$ cat src/rtl/mod_count_checker_sat_counter.sv
// Saturating up-counter: counts inc pulses, sticks at all-ones.
module sat_counter #(
  parameter int W = 8
) (
  input  logic         clk,
  input  logic         rst,
  input  logic         inc,
  output logic [W-1:0] q
);

  // Increment on request unless already at the ceiling.
  always_ff @(posedge clk) begin
    if (rst) begin
      q <= '0;
    end else if (inc && (q != {W{1'b1}})) begin
      q <= q + 1'b1;
    end
  end

endmodule

$ cat config.mk
export PLATFORM = ihp-sg13g2
export DESIGN_NAME = sat_counter
export DESIGN_NICKNAME = d
export VERILOG_FILES = /design/src/rtl/mod_count_checker_sat_counter.sv
export SDC_FILE = /design/constraint.sdc
export NUM_CORES = 1
export LEC_CHECK = 0
export BUFFER_PORTS_ARGS = -buffer_cell sg13g2_buf_2
export CAP_MARGIN = 20
export CELL_PAD_IN_SITES_DETAIL_PLACEMENT = 1
export CELL_PAD_IN_SITES_GLOBAL_PLACEMENT = 1
export CORE_AREA = 24 24 87 90
export CTS_CLUSTER_DIAMETER = 30
export DETAILED_ROUTE_END_ITERATION = 12
export DIE_AREA = 0 0 111 114
export PLACE_DENSITY_LB_ADDON = 0.1
export SETUP_SLACK_MARGIN = 0.2
export SLEW_MARGIN = 20
export SYNTH_ARGS = -nofsm -noshare
export SYNTH_HDL_FRONTEND = slang
export SYNTH_SLANG_ARGS = --single-unit
export TNS_END_PERCENT = 10
$ cat constraint.sdc
create_clock -name clk -period 1.3 [get_ports clk]
set_clock_uncertainty 0.2 [all_clocks]
set_input_delay 0.26 -clock clk [delete_from_list [all_inputs] [get_ports clk]]
set_output_delay 0.26 -clock clk [all_outputs]
set_load 0.005 [all_outputs]
======== Word level (Yosys, flattened, before mapping) ========
Cells that the tools add are included.
storage, ports and cells
  word-level logic and storage cells ...... 4
  input bits .............................. 3
  flip-flop bits (word level) ............. 8
  output and inout bits ................... 8
operators by class
  $add $sub $neg .......................... 1
  reduce and logical (&&, ||, !) cells .... 1
  eq/ne operators ......................... 1
operators by type and width
  kind                                                           number
  8-bit by 1-bit adder with 8-bit output, second input constant  1
  8-bit != test, second input constant                           1
  1-bit logical AND                                              1

======== Longest topological paths before layout ========
Gate-level depths: netlist of run 1.
  word-level depth ........................ 2
  gate-level depth with buffers ........... 4
  mapped depth without buffers ............ 3

======== Worst setup path before layout of run 1 ========
No wires, ideal clock.
  kind .................................... input-to-reg
  start point ............................. in inc
  end point ............................... reg q[4]
  arrival time ............................ 0.676 ns
  data required time ...................... 0.962 ns
  path slack .............................. 0.286 ns
  cell stages on the path ................. 4
  setup time .............................. 0.138 ns
  path buffers ............................ 1
  cells stage by stage .................... and3_1 -> buf_8 -> nand3_1 -> a221oi_1
between the ends
  word-level cells in the longest chain between the ends .. 1
RTL lines
  item                  RTL line  text
  from (decl)           7         input logic inc,
  1-bit logical AND     15        end else if (inc && (q != {W{1'b1}})) begin
  to (signal assigned)  16        q <= q + 1'b1;
  to (decl)             8         output logic [W-1:0] q
Every way passes these cells.
A chain may end at the register's enable or synchronous reset.

======== Worst setup path in the final report of run 1 ========
  start point ............................. reg q[2]
  end point ............................... out q[2]
No word-level cell between the ends.

==> results of run 1 <==
## cells in the final DEF (no fill, tap or decap)
cell type	instances
mux2_1	1
and3_2	2
nor3_1	3
nand4_1	2
nor2b_1	1
buf_2	13
inv_1	3
dfrbpq_1	8
buf_1	1
and3_1	1
and2_1	1
nor2_1	2
a221oi_1	1
tiehi	8
o21ai_1	2
and4_1	2
nand3_1	4
a21oi_1	7
nand2_1	1
## cell usage after synthesis, drive strengths merged
library cell  count  area share, %
nand3             4            4.7
dfrbpq            8             51
nor2              2            1.9
nand2             1           0.94
a21oi             7            8.3
and4              2            3.8
o21ai             2            2.4
a221oi            1            1.9
and2              1            1.2
nand4             2            2.8
nor2b             1            1.2
inv               3            2.1
buf               2            6.1
tiehi             1           0.94
mux2              1            2.4
and3              3            5.0
nor3              3            3.5
## cells by family (layout without fill, tap and decap cells)
logic type	Yosys count	in the layout	synth area share (%)
simple gates	19	19	25.0
mux	1	1	2.36
buf+inv	5	17	8.25
other cells	1	8	0.943
compound gates	10	10	12.5
flops	8	8	50.9
## routing by layer
| metal | global-route usage [%] | wire, um |
|---|---|---|
| Metal2 | 4.94 | 875 |
| Metal3 | 3.01 | 660 |
| Metal4 | 0 | 0 |
| Metal5 | 0 | 0 |
## final cells by class
| type | count | area [um^2] | share of cell area, % |
|---|---|---|---|
| Sequential cell | 8 | 392 | 43.6 |
| Clock buffer | 3 | 27.2 | 3.03 |
| Tie cell | 8 | 58.1 | 6.46 |
| Multi-Input combinational cell | 30 | 307 | 34.1 |
| Timing Repair Buffer | 11 | 98.0 | 10.9 |
| Inverter | 3 | 16.3 | 1.82 |
## power by group
part           switching (uW)  total, uW  internal [uW]
clock network            54.1       99.9           45.7
registers                2.83        340            337
logic                    10.9       17.5           6.60
## per-stage QoR
step | power, uW | setup WS, ps | instances
after floorplan | 353 | 286 | 51
after global placement | 363 | 137 | 60
after detailed placement | 362 | 141 | 60
after CTS | 464 | 232 | 63
after global routing | 477 | 172 | 63
final | 457 | 257 | 63
## worst paths after layout
path / startpoint / endpoint / slack [ps] / cells after the start
max: q[2]$_SDFFE_PP0P_ / q[2] / 260 / 2
min reg2reg: q[3]$_SDFFE_PP0P_ / q[3]$_SDFFE_PP0P_ / 130 / 2
max reg2reg: q[1]$_SDFFE_PP0P_ / q[4]$_SDFFE_PP0P_ / 280 / 3
min: rst / q[4]$_SDFFE_PP0P_ / 90 / 2
==> results.tsv, run 1 <==
metric	value	unit
routed_via_density	5.63	
grt-ovfl-total	0	
critPathLaunchType	flip-flop	
slowest_stage	dfrbpq_1	
post-cts-setup-buffers	0	
core	0.00380	mm^2
cts_resized	0	
fin_crit	1040	ps
final_area	898	um^2
dieHeight	114	um
syn_avg_cell_area	17.5	um^2
fmax	959	MHz
n_fill_cell	301	
crit_chain	buf_1 > buf_2	
arrival	580	ps
slew_violations	0	
largest_reg_flops	8	
grt_pass1_wl	2510	um
cts-root-buf	buf_2	
synth_area	769	um^2
clkTransAtPathRegs	50	ps
postCtsHoldBufs	0	
final_util	23.6	%
cts_tree	done	
dp_hpwl	1200	um
peakVddDrop	1940	uV
timing.final.crit_share	80.2	%
die_w	111	um
power_density	509	mW/mm^2
path_delay_family	buffers and inverters	
antenna_found_initial	0	
dieArea	0.0127	mm^2
netlist_instances	44	
wire_per_inst	24.4	um
worst_pin_slew	132	ps
final-hold-violation-count	0	
hold_path.class	in -> reg	
start_util	20.2	%
slew_headroom	94.7	%
placed_area	871	um^2
synth_seq_cells	8	
dr.pass1.iters	2	
clock_sinks	8	
setup_viol	0	
worstSetupEndpointType	output pin	
critical_path.max_fanout	6	
ant_nets	0	
critical_path_required	840	ps
gp_congestion	0.483	
cap_violations	0	
final_nets	68	
yosysSeqAreaShare	50.9	%
final.setup.tns	0	ps
numCtsBuffers	3	
grt_max_degree	9	
p_leak	0.176	uW
drive_above_1_share	23.8	%
route.vias.total	355	
reg.largest.list	q: 8 flops	
critical_path_class	reg -> out	
top_register	q	
cp_num_buf_inv	2	
drc	0	
drtIter0Drc	35	
rsz0062_at_grt	true	
grt.total_usage	1.92	%
htreeDepth	1	
drt-total-wl	1540	um
numPortBuffers	10	
synthToLayoutAreaGrowth	16.7	%
drv_fanout	0	
clockBufferDepth	2	
yosys_warnings	1	
grt_pass1_vias	410	
ys_types	17	
fp-row-count	16	
max_stage_delay	190	ps
holdWs	94.7	ps
status	complete, no violations	
taps	0	
antenna_cells	0	
ios	11	
clock_latency	150	ps
Power figures use the tool's default switching activity.
==> inputs of run 2 (changes only) <==
Clock period 1.3 ns to 1 ns, I/O delays scaled along.
==> run 2 against run 1 <==
  * Sequential power grew 30%
  * Sequential share of layout area decreased by 6.1 points
  * Via count increased by 11%
  * Flip-flop and latch count did not move
  * Core utilization grew 4.6 points
  * Largest cell class unchanged
==> results.tsv, run 2 (same netlist as run 1, synthesis figures left out) <==
metric	value	unit	change
status	complete, no violations		
dr.pass1.iters	4		+2
critical_path_class	reg -> reg		
fp-row-count	16		unchanged
drc	0		unchanged
fmax	1030	MHz	
clkTransAtPathRegs	60	ps	about the same
slowest_stage	dfrbpq_2		
critPathLaunchType	flip-flop		
core	0.00380	mm^2	unchanged
clockBufferDepth	2		unchanged
grt_max_degree	9		unchanged
rsz0062_at_grt	true		
multi_input_area	318	um^2	+3.6%
antenna_cells	0		unchanged
arrival	810	ps	+230 ps
antenna_found_initial	0		unchanged
grt_pass1_vias	403		-1.7%
route.vias.total	393		+11%
startpoint	q[0]$_SDFFE_PP0P_		
fin_crit	967	ps	
crit_chain	and3_2 > buf_1 > and4_1 > nor3_1		
routed_via_density	5.24		-7.0%
final_nets	79		+16%
power_density	576	mW/mm^2	+13%
path_delay_family	simple AND/OR/NAND/NOR gates		
setup_viol	0		unchanged
largest_reg_flops	8		unchanged
numCtsBuffers	3		unchanged
holdWs	32.6	ps	-62.1 ps
worstSetupEndpointType	flip-flop		
taps	0		unchanged
cp_num_buf_inv	1		-1
ios	11		unchanged
reg.largest.list	q: 8 flops		
worst_pin_slew	131	ps	-0.600 ps
cts-root-buf	buf_2		
max_stage_delay	190	ps	about the same
drive_above_1_share	37.3	%	+14 points
drtIter0Drc	27		-23%
critical_path.max_fanout	8		+2
dp_hpwl	1300	um	+9.0%
mostFrequentLayoutCells	buf_2 (14), buf_1 (8), tiehi (8)		
critical_path_required	850	ps	about the same
drt-total-wl	1660	um	+7.9%
gp_congestion	0.479		-0.85%
n_fill_cell	297		-1.3%
grt.total_usage	1.98	%	+0.058 points
cts_tree	done		
slew_violations	0		unchanged
grt_pass1_wl	2560	um	+2.0%
wire_per_inst	22.1	um	-9.3%
clock_latency	160	ps	about the same
grt-ovfl-total	0		unchanged
top_register	q		
final_util	28.2	%	+4.6 points
start_util	20.2	%	unchanged
placed_area	951	um^2	+9.2%
synthToLayoutAreaGrowth	39.6	%	
hold_path.class	in -> reg		
final_area	0.00107	mm^2	+20%
dieArea	0.0127	mm^2	unchanged
final-hold-violation-count	0		unchanged
numPortBuffers	10		unchanged
min-delay-start	rst		
p_leak	0.167	uW	-5.1%
drv_fanout	0		unchanged
peakVddDrop	2010	uV	+3.6%
timing.final.crit_share	96.7	%	
slew_headroom	94.8	%	about the same
mostFrequentLayoutCell	buf_2		
htreeDepth	1		unchanged
clock_sinks	8		unchanged
total_power	619	uW	+35%
timing.rr.start	q[0]$_SDFFE_PP0P_		
dieHeight	114	um	unchanged
ant_nets	0		unchanged
regArea	403	um^2	+2.8%
cap_violations	0		unchanged
die_w	111	um	unchanged
final.setup.tns	0	ps	unchanged
-- run 2: cell types whose count changed in the layout (fill, tap and decap cells not counted) --
cell / previous run / this run
a21oi_1: 7 / 5
a21oi_2: 0 / 2
buf_1: 1 / 8
buf_2: 13 / 14
buf_8: 0 / 4
dfrbpq_1: 8 / 2
dfrbpq_2: 0 / 6
-- run 2: final cells by class --
cell class	instances	share of cell area (%)
sequential	8	37.5
multi-input combinational	30	29.6
timing repair buffer	22	22.8
tie	8	5.41
clock buffer	4	3.21
inverter	3	1.52
-- run 2: report_power, final --
group | internal [uW] | switching, uW
clock network | 70.6 | 77.2
registers | 440 | 1.53
logic | 11.4 | 17.8
-- run 2: repair_timing --
action,CTS,global route
setup buffers,1,0
setup endpoints to repair,16,16
resized for setup,6,9
pin swaps,3,5
hold buffers,0,0
-- run 2: worst paths after layout --
path         slack (ps)  depth (start not counted)                 to
max                  30                          4  q[5]$_SDFFE_PP0P_
min                  30                          2  q[3]$_SDFFE_PP0P_
max reg2reg          30                          4  q[5]$_SDFFE_PP0P_
min reg2reg         170                          2  q[7]$_SDFFE_PP0P_
-- run 2: per-layer routing --
layer	wire [um]	vias to the layer above	global-route usage [%]
Metal5	0	-	0
Metal2	939	165	5.28
Metal4	30	0	0
Metal1	-	218	-
Metal3	688	10	2.96
-- run 2: through the flow --
step	cells	setup slack, ps
floorplan	51	42.9
global placement	70	-76.8
detailed placement	70	-94.1
CTS	75	29.7
global route	75	-11.1
finish	75	33.2
==> inputs of run 3 (changes only) <==
Clock period 1 ns to 1.1 ns, I/O delays scaled along.
==> run 3 against run 2 <==
  * Sequential power is 9.3% lower
  * Global-route usage hardly changed
  * Fmax is 0.29% higher
  * Flip-flop and latch count stayed put
  * Final area is 6.1% lower
  * Sequential share of layout area is 1.7 points higher
  * Core utilization is 1.7 points lower
  * Total power is 11% lower
  * Critical path type unchanged
  * Critical endpoint is now q[6]$_SDFFE_PP0P_
==> results.tsv, run 3 (same netlist as run 1, synthesis figures left out) <==
metric	value	unit	change
grt.total_usage	2.02	%	+0.041 points
ant_nets	0		unchanged
dieArea	0.0127	mm^2	unchanged
top_register	q		
seqPwrFrac	72.2	%	+0.8 points
antenna_found_initial	0		unchanged
final.setup.tns	0	ps	unchanged
swShare	14.5	%	-1.1 points
timing.final.crit_share	87.6	%	-9.0 points
routed_via_density	5.12		-2.3%
largest_reg_flops	8		unchanged
final_nets	79		unchanged
drc	0		unchanged
die_w	111	um	unchanged
critical_path.max_fanout	7		-1
antenna_cells	0		unchanged
start_util	20.2	%	unchanged
ios	11		unchanged
gp_congestion	0.475		-0.77%
grt_max_degree	9		unchanged
p_leak	0.169	uW	+1.3%
rsz0062_at_grt	true		
clock_sinks	8		unchanged
clockBufferDepth	2		unchanged
drt-total-wl	1610	um	-3.1%
route.vias.total	384		-2.3%
htreeDepth	1		unchanged
cts-root-buf	buf_2		
synthToLayoutAreaGrowth	31.1	%	
cts_tree	done		
critical_path_class	reg -> reg		
dp_hpwl	1310	um	+0.54%
numPortBuffers	10		unchanged
postCtsHoldBufs	0		unchanged
mostFrequentLayoutCells	buf_2 (18), buf_1 (8), tiehi (8)		
worst_pin_slew	135	ps	+3.60 ps
drtIter0Drc	19		-30%
power.switching	80.1	uW	-17%
wire_per_inst	21.4	um	-3.1%
grt_pass1_wl	2560	um	unchanged
dr.pass1.iters	3		-1
drv_fanout	0		unchanged
dieHeight	114	um	unchanged
arrival	800	ps	about the same
slew_violations	0		unchanged
critPathLaunchType	flip-flop		
reg.largest.list	q: 8 flops		
critical_path_required	940	ps	+90 ps
status	complete, no violations		
fin_crit	964	ps	-2.83 ps
power_density	549	mW/mm^2	-4.7%
grt_pass1_vias	425		+5.5%
clock_latency	150	ps	about the same
p_int	473	uW	-9.3%
fp-row-count	16		unchanged
worstSetupEndpointType	flip-flop		
slew_headroom	94.6	%	-0.14 points
drive_above_1_share	32.0	%	-5.3 points
peakVddDrop	1530	uV	-24%
fmax	1040	MHz	+0.29%
grt-ovfl-total	0		unchanged
clkTransAtPathRegs	50	ps	about the same
core	0.00380	mm^2	unchanged
setup_viol	0		unchanged
final_util	26.5	%	-1.7 points
hold_path.class	in -> reg		
mostFrequentLayoutCell	buf_2		
cap_violations	0		unchanged
pwr-share-clk	22.9	%	-1.0 points
final-hold-violation-count	0		unchanged
numCtsBuffers	3		unchanged
combinationalPowerShare	4.9	%	+0.2 points
taps	0		unchanged
## run 3: changes by cell type in the layout (fill, tap and decap cells not counted)
cell and delta:
buf_8 -4, buf_2 +4, dfrbpq_2 -4, dfrbpq_1 +4
## run 3: cell type report
type                            instances  area, um^2
Inverter                                3        16.3
Sequential cell                         8         396
Fill cell                             298        2790
Clock buffer                            4        34.5
Tie cell                                8        58.1
Timing Repair Buffer                   22         187
Multi-Input combinational cell         30         318
## run 3: critical path, stage by stage (launching register included)
cell	delay, ps
dfrbpq_2	190
and3_2	200
nand3_1	110
mux2_1	150
## run 3: power groups by stage
| stage | clock network [uW] | registers [uW] | logic [uW] |
|---|---|---|---|
| global route | 146 | 399 | 31.6 |
| floorplan | 0 | 408 | 9.57 |
| global placement | 0 | 406 | 26.2 |
| detailed placement | 0 | 405 | 26.3 |
| finish | 127 | 400 | 27.1 |
| CTS | 133 | 399 | 27.1 |
## run 3: routing by layer
metal | vias up | wire length, um | track usage, %
Metal1 | 219 | - | -
Metal2 | 165 | 958 | 5.36
Metal3 | 0 | 648 | 3.04
Metal4 | 0 | 0 | 0
Metal5 | - | 0 | 0
## run 3: repair_timing
| item | 4_1_cts | 5_1_grt |
|---|---|---|
| setup buffers | 2 | 1 |
| resized for setup | 7 | 3 |
| endpoints found under the setup margin | 15 | 16 |
| pin swaps | 3 | 2 |
## run 3: final timing paths
| check | startpoint | endpoint | slack [ps] | cells after the start |
|---|---|---|---|---|
| worst max-delay path | q[2]$_SDFFE_PP0P_ | q[6]$_SDFFE_PP0P_ | 140 | 3 |
| worst min-delay path | rst | q[7]$_SDFFE_PP0P_ | 50 | 2 |
| worst max register to register | q[2]$_SDFFE_PP0P_ | q[6]$_SDFFE_PP0P_ | 140 | 3 |
| worst min register to register | q[7]$_SDFFE_PP0P_ | q[7]$_SDFFE_PP0P_ | 160 | 2 |
## run 3: per-stage QoR
| step | worst slack, ps | total power (uW) | instances | hold WS, ps | cell area [um^2] |
|---|---|---|---|---|---|
| floorplan | 135 | 417 | 51 | 72.7 | 822 |
| global placement | 13.1 | 432 | 68 | 160 | 931 |
| detailed placement | 12.2 | 432 | 68 | 162 | 931 |
| CTS | 134 | 560 | 74 | 55.5 | 989 |
| global route | 85.1 | 576 | 75 | 53.2 | 1010 |
| finish | 136 | 554 | 75 | 51.1 | 1010 |
